File: src/rtl/count_sequencer.sv
// Pass sequencer for a WIDTH-bit up-counter: 0..limit, repeated reps+1 times.
// Define SEQ_GRAY_EN to present q Gray-coded; counting stays binary inside.
module count_sequencer #(
  parameter int WIDTH  = 3,
  parameter int RWIDTH = 4
) (
  input  logic              c,
  input  logic              rn,
  input  logic              start,
  input  logic [WIDTH-1:0]  limit,
  input  logic [RWIDTH-1:0] reps,
  input  logic              hold,
  input  logic              abort,
  input  logic              ack,
  output logic [WIDTH-1:0]  q,
  output logic [RWIDTH-1:0] pass,
  output logic              tc,
  output logic              busy,
  output logic              done
);

  typedef enum logic [1:0] {
    S_IDLE = 2'd0,
    S_RUN  = 2'd1,
    S_DONE = 2'd2
  } state_e;

  state_e            state_q, state_d;
  logic [WIDTH-1:0]  qb_q, qb_d;
  logic [WIDTH-1:0]  limit_q, limit_d;
  logic [RWIDTH-1:0] pass_q, pass_d;
  logic [RWIDTH-1:0] reps_q, reps_d;
  logic [WIDTH-1:0]  qo_q, qo_d;
  logic              busy_q, busy_d;
  logic              done_q, done_d;

  logic at_limit;
  logic last_pass;

  assign at_limit  = (qb_q == limit_q);
  assign last_pass = (pass_q == reps_q);

  // Next-state: IDLE waits for start, RUN counts (abort > hold > count), DONE waits for ack.
  always_comb begin
    state_d = state_q;
    qb_d    = qb_q;
    pass_d  = pass_q;
    limit_d = limit_q;
    reps_d  = reps_q;
    unique case (state_q)
      S_IDLE: begin
        qb_d   = '0;
        pass_d = '0;
        if (start) begin
          limit_d = limit;
          reps_d  = reps;
          state_d = S_RUN;
        end
      end
      S_RUN: begin
        if (abort) begin
          qb_d    = '0;
          pass_d  = '0;
          state_d = S_IDLE;
        end else if (!hold) begin
          if (!at_limit) begin
            qb_d = qb_q + WIDTH'(1);
          end else if (!last_pass) begin
            qb_d   = '0;
            pass_d = pass_q + RWIDTH'(1);
          end else begin
            qb_d    = '0;
            pass_d  = '0;
            state_d = S_DONE;
          end
        end
      end
      S_DONE: begin
        qb_d   = '0;
        pass_d = '0;
        if (ack || abort) begin
          state_d = S_IDLE;
        end
      end
      default: begin
        qb_d    = '0;
        pass_d  = '0;
        state_d = S_IDLE;
      end
    endcase
  end

  // Registered output views derived from the next state.
  always_comb begin
    busy_d = (state_d == S_RUN);
    done_d = (state_d == S_DONE);
`ifdef SEQ_GRAY_EN
    qo_d   = qb_d ^ (qb_d >> 1);
`else
    qo_d   = qb_d;
`endif
  end

  // State and datapath registers with synchronous active-low reset.
  always_ff @(posedge c) begin
    if (!rn) begin
      state_q <= S_IDLE;
      qb_q    <= '0;
      pass_q  <= '0;
      limit_q <= '0;
      reps_q  <= '0;
      qo_q    <= '0;
      busy_q  <= 1'b0;
      done_q  <= 1'b0;
    end else begin
      state_q <= state_d;
      qb_q    <= qb_d;
      pass_q  <= pass_d;
      limit_q <= limit_d;
      reps_q  <= reps_d;
      qo_q    <= qo_d;
      busy_q  <= busy_d;
      done_q  <= done_d;
    end
  end

  assign q    = qo_q;
  assign pass = pass_q;
  assign busy = busy_q;
  assign done = done_q;
  assign tc   = (state_q == S_RUN) && at_limit && !hold;

endmodule

File: config.mk
export PLATFORM = ihp-sg13g2
export DESIGN_NAME = count_sequencer
export DESIGN_NICKNAME = d
export VERILOG_FILES = /design/src/rtl/count_sequencer.sv
export SDC_FILE = /design/constraint.sdc
export NUM_CORES = 1
export LEC_CHECK = 0
export ABC_AREA = 1
export BUFFER_PORTS_ARGS = -buffer_cell sg13g2_buf_4
export CORE_UTILIZATION = 30
export DETAILED_ROUTE_END_ITERATION = 10
export GPL_ROUTABILITY_DRIVEN = 0
export GPL_TIMING_DRIVEN = 0
export HOLD_SLACK_MARGIN = 0.03
export PLACE_DENSITY = 0.59
export SLEW_MARGIN = 30
export SYNTH_ARGS = -nofsm -noshare
export SYNTH_HDL_FRONTEND = slang
export SYNTH_SLANG_ARGS = --single-unit
export TNS_END_PERCENT = 10
File: constraint.sdc
create_clock -name c -period 2.2 [get_ports c]
set_input_delay 0.55 -clock c [delete_from_list [all_inputs] [get_ports c]]
set_output_delay 0.55 -clock c [all_outputs]
set_load 0.02 [all_outputs]
### After elaboration in Yosys (flattened, before gate mapping)

Index checks and enable logic that the tools add are counted.

| operators by class | value |
|---|---|
| bitwise operators | 3 |
| eq/ne operators | 6 |
| reductions and logical operators | 8 |
| mux-type cells | 9 |
| add/sub/neg operators | 2 |

Operators by type and width:

| kind | count |
|---|---|
| $mux 2 | 6 |
| $pmux 2 s3 | 1 |
| $add 4x1->4 const B | 1 |
| $eq 2x1->1 const B | 2 |
| $eq 2x2->1 const B | 2 |
| $eq 4x4->1 | 1 |
| $mux 4 | 1 |
| $reduce_and 2->1 | 2 |
| $add 3x1->3 const B | 1 |
| $eq 3x3->1 | 1 |
| $mux 3 | 1 |
| $not 1->1 | 3 |
| $reduce_or 3->1 | 1 |
| $logic_and 1x1->1 | 2 |
| $logic_not 2->1 | 1 |
| $logic_not 1->1 | 1 |
| $logic_or 1x1->1 | 1 |

| storage, ports and cells | value |
|---|---|
| logic and storage cells | 35 |
| output and inout bits | 10 |
| register bits | 18 |

### Longest topological paths before layout

Gate-level depths: netlist (run 1).

| depth | value |
|---|---|
| depth after elaboration | 7 |
| mapped depth | 8 |

### Worst setup path after synthesis (run 1)

OpenSTA, ideal clock, no wires.

| timing | value |
|---|---|
| kind | input -> output |
| from | in hold |
| to | out tc |
| cell stages on the path | 5 |
| arrival time | 1.056 ns |
| path slack | 0.594 ns |
| cell sequence | inv_1 nand2_1 nor2b_2 nand2_2 nor3_1 |

| between the ends | value |
|---|---|
| word-level cells in the longest chain between the ends | 2 |

RTL lines:

| item | RTL line | text |
|---|---|---|
| start, declared | 12 | `input logic hold,` |
| $logic_not 1->1 | 131 | `assign tc = (state_q == S_RUN) && at_limit && !hold;` |
| $logic_and 1x1->1 | 131 |  |
| end, declared | 17 | `output logic tc,` |

Every way passes these cells.

### Final worst setup path (run 1)

Same ends and word-level chain as after synthesis.

==> metrics.txt, run 1 <==
outcome=finished, final reports clean; fin util=0.426; static leakage=~180 nW; Slew HR=0.937; finished layout cell area=between 2000 and 2500 sq um; IO Count=23; reg2reg path depth=7; First DRT Iteration DRCs=26; share of layout cells above drive strength 1=0.252; CP Capture Type=output port; maximum clock frequency=between 500 and 600 MHz; startpoint types=input pin; diode count=0; CP Data Required Time=1.65 ns; R2R Path End=limit_q[1]$_SDFFE_PN0P_; first-pass GRT wire length=4600 microns; placed cell area=slightly above 2000 sq um; commonest non-fill, non-tap cell in the layout=buf_4; Synth Register Bits=16; Pwr Density=298 nW/um^2; nets@finish=166; WHS Endpoint=reps_q[2]$_SDFFE_PN0P_; Core Area=4930 sq um; CP arrival=1.17 ns; I/O Buffers=22; Routed WL per cell=18.2 microns; CP Class=input pin to output port; final max-slew violation count=0; Setup TNS=0 ns; FF-to-FF setup slack=between 1 and 1.5 ns; WHS Path Cells=2; Top cell by count, worst path=buf_4; Power, Total=between 0.0006 and 0.0007 W; Worst-Skew Late Latency=around 0.18 ns; Worst VDD drop=between 3 and 4 mV; Max-Cap Viols=0; DR vias/cell=around 4.6; number of cells produced by synthesis=108; unrepaired setup endpoints after global routing=false; worst reg2reg path startpoint=state_q[1]$_SDFF_PN0_; Post-Synthesis Mean Instance Area=about 15 sq um; Crit path largest cell delay=0.13 ns; largest family of logic cells by synthesized area=simple AND/OR/NAND/NOR gates; simple-gate share of the synthesized area=0.223; n_taps=0; Seq/Total Area, Yosys=0.491; max-fanout violation count=0; antenna violations before repair=0; post-synthesis xor/xnor area fraction=0.100; 1st-pass router iterations=4; FILL cells=about 320; area of the multi-input gates=between 600 and 700 sq um; post-route insts no fill=roughly 150; CTS Hold Buffers Added=0; TritonCTS clock tree=built; H-Tree Depth=2; most frequent cells in the layout=buf_4 (28), nand2_1 (16), dfrbpq_1 (16), tiehi (16), inv_1 (14); Placement Rows=18; synthesis-to-layout area growth=31.9%; Netlist cell types=19; aggregate global-route resource usage=0.0391; dpl hpwl=2290 microns; chip width=108 microns; maximum fanout along the worst path=4; Synth Flop Type=dfrbpq_1; period utilisation layout=0.782; post-synthesis mux area share=0; register area=784 sq um; Synth Warn #=1; compound-gate portion of the synthesized area=0.102; Setup Skew=0.00168 ns; Detail Route Antenna Nets=0; Residual DRC=0; clock sink count=16; post-cts repair resize count=0; synthesized area=~1600 sq um; Fin. Hold Viols=0; DIE AREA=11,600 sq um; clk slew on worst S/H paths=around 0.03 ns; Worst-Margin Slew=0.157 ns; vias in the first global route=762; Routed WL=2740 microns; Longest Clk Path Bufs=2; cell breakdown of the critical path=buf_4 -> inv_1 -> nand2_1 -> nor2b_2 -> nand2_2 -> nor3_1 -> buf_4; CTS Buf Count=5; vias post-DR=701; Setup violations, final=0; hold path start=reps_q[2]$_SDFFE_PN0P_; Post-CTS Setup Bufs=0; Tightest Hold Check Type=flop to flop; height of the die=108 microns; Placed Cells incl. Taps=146; Worst path slowest cell=buf_4; largest net degree at the start of global routing=9; GR Overflow Total=0; CTS Root Buffer Type=buf_4; minimum clock period=1.72 ns; Initial Util=0.323
[state kept, by name, summed over array words and instances (netlist names)]
signal   count
state_q      2
q            3
reps_q       4
pass         4
limit_q      3
[cell type report]
type	instances	share of cell area
Sequential cell	16	0.373
Multi-Input combinational cell	72	0.323
Clock buffer	5	0.0345
Buffer	2	0.0112
Inverter	17	0.0483
Tie cell	16	0.0552
Timing Repair Buffer	23	0.155
[worst max-delay path by stage]
stage,from,endpoint,slack (ns),depth (start not counted)
5_1_grt,hold,tc,0.39,7
3_5_place_dp,hold,tc,0.48,7
3_3_place_gp,hold,tc,0.49,7
6_report,hold,tc,0.48,7
2_1_floorplan,hold,tc,0.59,5
4_1_cts,hold,tc,0.47,7
[metrics by stage]
stage               hold WS (ns)  setup slack, ns
global placement           0.287            0.487
CTS                        0.302            0.474
floorplan                  0.274            0.594
finish                     0.299            0.480
global route               0.319            0.394
detailed placement         0.292            0.476
[per-layer routing]
metal | global-route usage | wire (microns) | vias to the layer above
Metal1 | - | - | 425
Metal2 | 0.103 | 1580 | 276
Metal5 | 0 | 0 | -
Metal4 | 0 | 0 | 0
Metal3 | 0.0588 | 1160 | 0
[synth_stat cells, drive strengths merged (2+ instances only)]
master | n | area, sq um
nand2 | 18 | 138
dfrbpq | 16 | 784
xnor2 | 7 | 102
buf | 2 | 23.6
xor2 | 4 | 58.1
nor3 | 2 | 18.1
inv | 17 | 102
nand2b | 2 | 18.1
a21oi | 8 | 72.6
nor2 | 13 | 105
o21ai | 10 | 90.7
nand3 | 7 | 63.5
[worst max-delay path: cells and delay by family]
kind	cells	cell delay [ns]
buffers and inverters	3	0.25
AND/OR/NAND/NOR	4	0.36
[cells by family (layout without fill, tap and decap cells)]
family | count (synthesis) | in the layout
DFF | 16 | 16
and+or+nand+nor | 43 | 43
other | 1 | 16
xor gates and xnor gates | 11 | 11
AOI/OAI and AO/OA | 18 | 18
buffers and inverters | 19 | 47
[power by group]
| part | internal [W] | switching [W] | total (W) |
|---|---|---|---|
| logic | 0.0000300 | 0.0000326 | 0.0000626 |
| clock network | 0.0000831 | 0.0000656 | 0.000149 |
| registers | 0.000409 | 0.00000636 | 0.000415 |
Note: power is estimated with default switching activity, not from simulation.
==> inputs of run 2 (changes only) <==
--- a/config.mk
+++ b/config.mk
@@ -12,7 +12,7 @@
 export GPL_ROUTABILITY_DRIVEN = 0
 export GPL_TIMING_DRIVEN = 0
 export HOLD_SLACK_MARGIN = 0.03
-export PLACE_DENSITY = 0.59
+export PLACE_DENSITY = 0.61
 export SLEW_MARGIN = 30
 export SYNTH_ARGS = -nofsm -noshare
 export SYNTH_HDL_FRONTEND = slang
==> constraint.sdc (replaced) <==
create_clock -name c -period 1.4 [get_ports c]
set_input_delay 0.35 -clock c [delete_from_list [all_inputs] [get_ports c]]
set_output_delay 0.35 -clock c [all_outputs]
set_load 0.02 [all_outputs]
==> run 2 against run 1 <==
Final area is 0.52% higher. Clock power increased by 59%. Register-to-register slack lost 0.81 ns. Worst setup slack got worse by 0.36 ns. Hold slack is essentially flat. Clock skew grew 0.0013 ns. Core utilization up 0.22 points. Critical path depth did not move. Largest cell class unchanged. Highest routed layer unchanged.
==> metrics.txt, run 2 (synthesis gave the netlist of run 1 again) <==
most frequent cells in the layout=buf_4 (28), nand2_1 (16), tiehi (16), inv_1 (14), dfrbpq_1 (14); Routed WL=2760 microns (+0.47%); Detail Route Antenna Nets=0 (unchanged); Worst-Margin Slew=0.163 ns (+0.00560 ns); First DRT Iteration DRCs=48 (+85%); Max-Cap Viols=0 (unchanged); H-Tree Depth=2 (unchanged); nets@finish=166 (unchanged); vias post-DR=706 (+0.71%); minimum clock period=1.28 ns; Fin. Hold Viols=0 (unchanged); first-pass GRT wire length=4570 microns (-0.61%); Tightest Hold Check Type=flop to flop; register area=787 sq um (+0.46%); DR vias/cell=4.68 (+0.71%); Setup TNS=0 ns (unchanged); chip width=108 microns (unchanged); CP arrival=0.93 ns (-0.24 ns); DIE AREA=11,600 sq um (unchanged); Placement Rows=18 (unchanged); fin util=0.429 (+0.00221); outcome=finished, final reports clean; Worst-Skew Late Latency=0.19 ns (about the same); Placed Cells incl. Taps=146 (unchanged); height of the die=108 microns (unchanged); TritonCTS clock tree=built; commonest non-fill, non-tap cell in the layout=buf_4; Routed WL per cell=18.3 microns (+0.47%); Pwr Density=468 nW/um^2 (+57%); Core Area=4930 sq um (unchanged); Worst VDD drop=5.55 mV (+61%); dpl hpwl=2230 microns (-2.5%); antenna violations before repair=0 (unchanged); Setup Skew=0.00298 ns (+0.00130 ns); period utilisation layout=0.916; CP Capture Type=output port; max-fanout violation count=0 (unchanged); GR Overflow Total=0 (unchanged); CTS Buf Count=5 (unchanged); 1st-pass router iterations=4 (unchanged); synthesis-to-layout area growth=32.5%; share of layout cells above drive strength 1=0.272 (+0.0199); startpoint types=input pin; static leakage=186 nW (+0.99%); n_taps=0 (unchanged); post-route insts no fill=151 (unchanged); largest net degree at the start of global routing=9 (unchanged); Initial Util=0.323 (unchanged); aggregate global-route resource usage=0.0385 (-0.000552); vias in the first global route=766 (+0.52%); FILL cells=312 (-1.9%); area of the multi-input gates=686 sq um (+1.1%); maximum fanout along the worst path=4 (unchanged); CTS Root Buffer Type=buf_4; Longest Clk Path Bufs=2 (unchanged); Slew HR=0.935 (-0.00223); final max-slew violation count=0 (unchanged); clk slew on worst S/H paths=0.03 ns (about the same); Residual DRC=0 (unchanged); unrepaired setup endpoints after global routing=false; CP Data Required Time=1.05 ns (-0.60 ns); CP Class=input pin to output port; diode count=0 (unchanged); Setup violations, final=0 (unchanged); I/O Buffers=22 (unchanged); clock sink count=16 (unchanged); CTS Hold Buffers Added=0 (unchanged); maximum clock frequency=780 MHz; IO Count=23 (unchanged)
-- run 2: critical path, stage by stage --
cell and delay (ns):
buf_4 0.06, inv_1 0.06, nand2_1 0.07, nor2b_2 0.08, nand2_2 0.10, nor3_2 0.08
buf_4 0.12
-- run 2: power by group --
part / total, W / switching, W / internal (W)
clock network: 0.000237 / 0.000106 / 0.000131
registers: 0.000653 / 0.00000992 / 0.000643
logic: 0.0000995 / 0.0000521 / 0.0000473
-- run 2: final cells by class --
class / instances / area share
tie: 16 / 0.0549
timing repair buffer: 23 / 0.155
clock buffer: 5 / 0.0343
inverter: 17 / 0.0481
multi-input combinational: 72 / 0.324
sequential: 16 / 0.373
buffer: 2 / 0.0112
-- run 2: path summary, 6_finish.rpt --
kind                          start                 endpoint  slack (ns)  cells past startpoint
max reg2reg   state_q[1]$_SDFF_PN0_  limit_q[0]$_SDFFE_PN0P_        0.42                      7
min reg2reg  reps_q[1]$_SDFFE_PN0P_   reps_q[1]$_SDFFE_PN0P_        0.30                      2
min          reps_q[1]$_SDFFE_PN0P_   reps_q[1]$_SDFFE_PN0P_        0.30                      2
max                            hold                       tc        0.12                      7
-- run 2: what timing repair did --
item,CTS,global route
setup endpoints to repair,0,1
setup buffers,0,0
gates resized for setup,0,3
-- run 2: metrics by stage --
step	area, sq um	total power, W	worst slack, ns	hold WS, ns
CTS	2100	0.000998	0.0421	0.300
detailed placement	2030	0.000757	0.0862	0.289
global route	2110	0.00103	0.0223	0.320
global placement	2020	0.000754	0.0862	0.286
finish	2110	0.000989	0.118	0.299
floorplan	1700	0.000717	0.194	0.274
-- run 2: metal layers --
layer,wire length [microns],up-vias,share of wire,track usage
Metal1,-,420,-,-
Metal2,1650,286,0.60,0.105
Metal3,1110,0,0.40,0.0553
Metal4,0,0,0,0
Metal5,0,-,0,0
==> inputs of run 3 (changes only) <==
--- a/config.mk
+++ b/config.mk
@@ -12,7 +12,7 @@
 export GPL_ROUTABILITY_DRIVEN = 0
 export GPL_TIMING_DRIVEN = 0
 export HOLD_SLACK_MARGIN = 0.03
-export PLACE_DENSITY = 0.61
+export PLACE_DENSITY = 0.59
 export SLEW_MARGIN = 30
 export SYNTH_ARGS = -nofsm -noshare
 export SYNTH_HDL_FRONTEND = slang
==> constraint.sdc (replaced) <==
create_clock -name c -period 1.2 [get_ports c]
set_input_delay 0.3 -clock c [delete_from_list [all_inputs] [get_ports c]]
set_output_delay 0.3 -clock c [all_outputs]
set_load 0.02 [all_outputs]
==> run 3 against run 2 <==
Register-to-register slack worse by 0.21 ns. Die area is the same. Final area rose by 3.3%. Worst setup slack got worse by 0.072 ns. Sequential share of layout area fell by 0.84 points. Critical path depth is 1 lower. Combinational power up 26%. Hold slack about the same. Largest cell class unchanged.
==> metrics.txt, run 3 (synthesis gave the netlist of run 1 again) <==
FF-to-FF setup slack=0.21 ns (-0.21 ns); H-Tree Depth=2 (unchanged); height of the die=108 microns (unchanged); first-pass GRT wire length=4640 microns (+1.4%); worst reg2reg path startpoint=state_q[1]$_SDFF_PN0_; chip width=108 microns (unchanged); maximum fanout along the worst path=2 (-2); CTS Hold Buffers Added=0 (unchanged); startpoint types=flop; Detail Route Antenna Nets=0 (unchanged); Max-Cap Viols=0 (unchanged); maximum clock frequency=866 MHz; Power, Total=0.00116 W (+17%); static leakage=178 nW (-4.4%); minimum clock period=1.15 ns; n_taps=0 (unchanged); CP Class=flop to output port; commonest non-fill, non-tap cell in the layout=buf_4; crit path from=limit_q[0]$_SDFFE_PN0P_; Placed Cells incl. Taps=146 (unchanged); share of layout cells above drive strength 1=0.289 (+0.0178); Worst-Margin Slew=0.162 ns (-0.0000770 ns); CP Capture Type=output port; post-route insts no fill=159 (+5.3%); reg2reg path depth=7 (unchanged); aggregate global-route resource usage=0.0393 (+0.000736); Initial Util=0.323 (unchanged); Routed WL=2900 microns (+5.3%); FILL cells=323 (+3.5%); Critical Path End=tc; final max-slew violation count=0 (unchanged); Pwr Density=532 nW/um^2 (+14%); Slew HR=0.935 (about the same); clock sink count=16 (unchanged); CP Data Required Time=0.90 ns (-0.15 ns); antenna violations before repair=0 (unchanged); First DRT Iteration DRCs=17 (-65%); Fin. Hold Viols=0 (unchanged); Residual DRC=0 (unchanged); Routed WL per cell=18.3 microns (about the same); Worst VDD drop=8.32 mV (+50%); nets@finish=174 (+4.8%); diode count=0 (unchanged); Core Area=4930 sq um (unchanged); TritonCTS clock tree=built; Setup violations, final=0 (unchanged); period utilisation layout=0.962; R2R Path End=limit_q[1]$_SDFFE_PN0P_; Tightest Hold Check Type=flop to flop; outcome=finished, final reports clean; 1st-pass router iterations=4 (unchanged); I/O Buffers=22 (unchanged); CP arrival=0.85 ns (-0.08 ns); Placement Rows=18 (unchanged); IO Count=23 (unchanged); vias in the first global route=766 (unchanged); most frequent cells in the layout=buf_4 (28), tiehi (16), nand2_1 (15), inv_1 (14); Longest Clk Path Bufs=2 (unchanged); dpl hpwl=2290 microns (+2.6%); Worst-Skew Late Latency=0.18 ns (about the same); Setup Skew=0.00202 ns (-0.000962 ns); largest net degree at the start of global routing=9 (unchanged); unrepaired setup endpoints after global routing=true; CTS Buf Count=5 (unchanged); GR Overflow Total=0 (unchanged); DIE AREA=11,600 sq um (unchanged); clk slew on worst S/H paths=0.03 ns (about the same); max-fanout violation count=0 (unchanged); synthesis-to-layout area growth=36.9%; DR vias/cell=4.69 (+0.35%); CTS Root Buffer Type=buf_4; vias post-DR=746 (+5.7%)
run 3: cell count changes in the layout (fill, tap and decap cells not counted), sizes merged:
cell,delta
buf,+8
run 3: area by class of cell:
| class | count | area [sq um] | share of cell area |
|---|---|---|---|
| clock buffers | 5 | 72.6 | 0.0333 |
| inverters | 17 | 102 | 0.0466 |
| plain buffers | 2 | 23.6 | 0.0108 |
| multi-input cells | 72 | 689 | 0.316 |
| tie cells | 16 | 116 | 0.0532 |
| repair buffers | 31 | 385 | 0.176 |
| flip-flops and latches | 16 | 795 | 0.364 |
run 3: power breakdown:
group          internal, W  switching [W]  total (W)
clock network     0.000152       0.000120   0.000273
logic            0.0000600      0.0000650   0.000125
registers         0.000753      0.0000115   0.000764
run 3: worst min-delay path by stage:
stage	end	cells after the start	startpoint	slack [ns]
2_1_floorplan	reps_q[0]$_SDFFE_PN0P_	2	reps_q[0]$_SDFFE_PN0P_	0.27
3_3_place_gp	reps_q[0]$_SDFFE_PN0P_	2	reps_q[0]$_SDFFE_PN0P_	0.29
3_5_place_dp	reps_q[3]$_SDFFE_PN0P_	2	reps_q[3]$_SDFFE_PN0P_	0.29
4_1_cts	reps_q[3]$_SDFFE_PN0P_	2	reps_q[3]$_SDFFE_PN0P_	0.30
5_1_grt	limit_q[0]$_SDFFE_PN0P_	3	rn	0.31
6_report	reps_q[3]$_SDFFE_PN0P_	2	reps_q[3]$_SDFFE_PN0P_	0.30
run 3: per-layer routing:
| layer | GRT usage | wire, microns | vias up |
|---|---|---|---|
| Metal5 | 0 | 0 | - |
| Metal3 | 0.0582 | 1200 | 4 |
| Metal1 | - | - | 439 |
| Metal2 | 0.105 | 1680 | 303 |
| Metal4 | 0 | 13 | 0 |
run 3: timing repair:
item,CTS,global route
setup endpoints to repair,1,1
pin swaps,2,2
setup buffers,2,6
cloned,0,0
gates resized for setup,4,4
run 3: worst max-delay path: stages, from the launching register on:
cell,delay (ns)
dfrbpq_2,0.19
inv_1,0.05
nand2_1,0.05
nor2b_2,0.13
nand2_2,0.08
nor3_2,0.07
buf_4,0.12
run 3: stage by stage:
stage / setup slack, ns / cell area, sq um / TNS, ns / hold WS [ns] / utilization
after floorplan: 0.0937 / 1700 / 0 / 0.274 / -
final: 0.0453 / 2180 / 0 / 0.299 / 0.443
after global placement: -0.0130 / 2020 / -0.0130 / 0.287 / 0.410
after global routing: -0.0386 / 2180 / -0.0386 / 0.305 / 0.443
after CTS: 0.000958 / 2130 / 0 / 0.302 / 0.432
after detailed placement: -0.0243 / 2030 / -0.0243 / 0.292 / 0.412
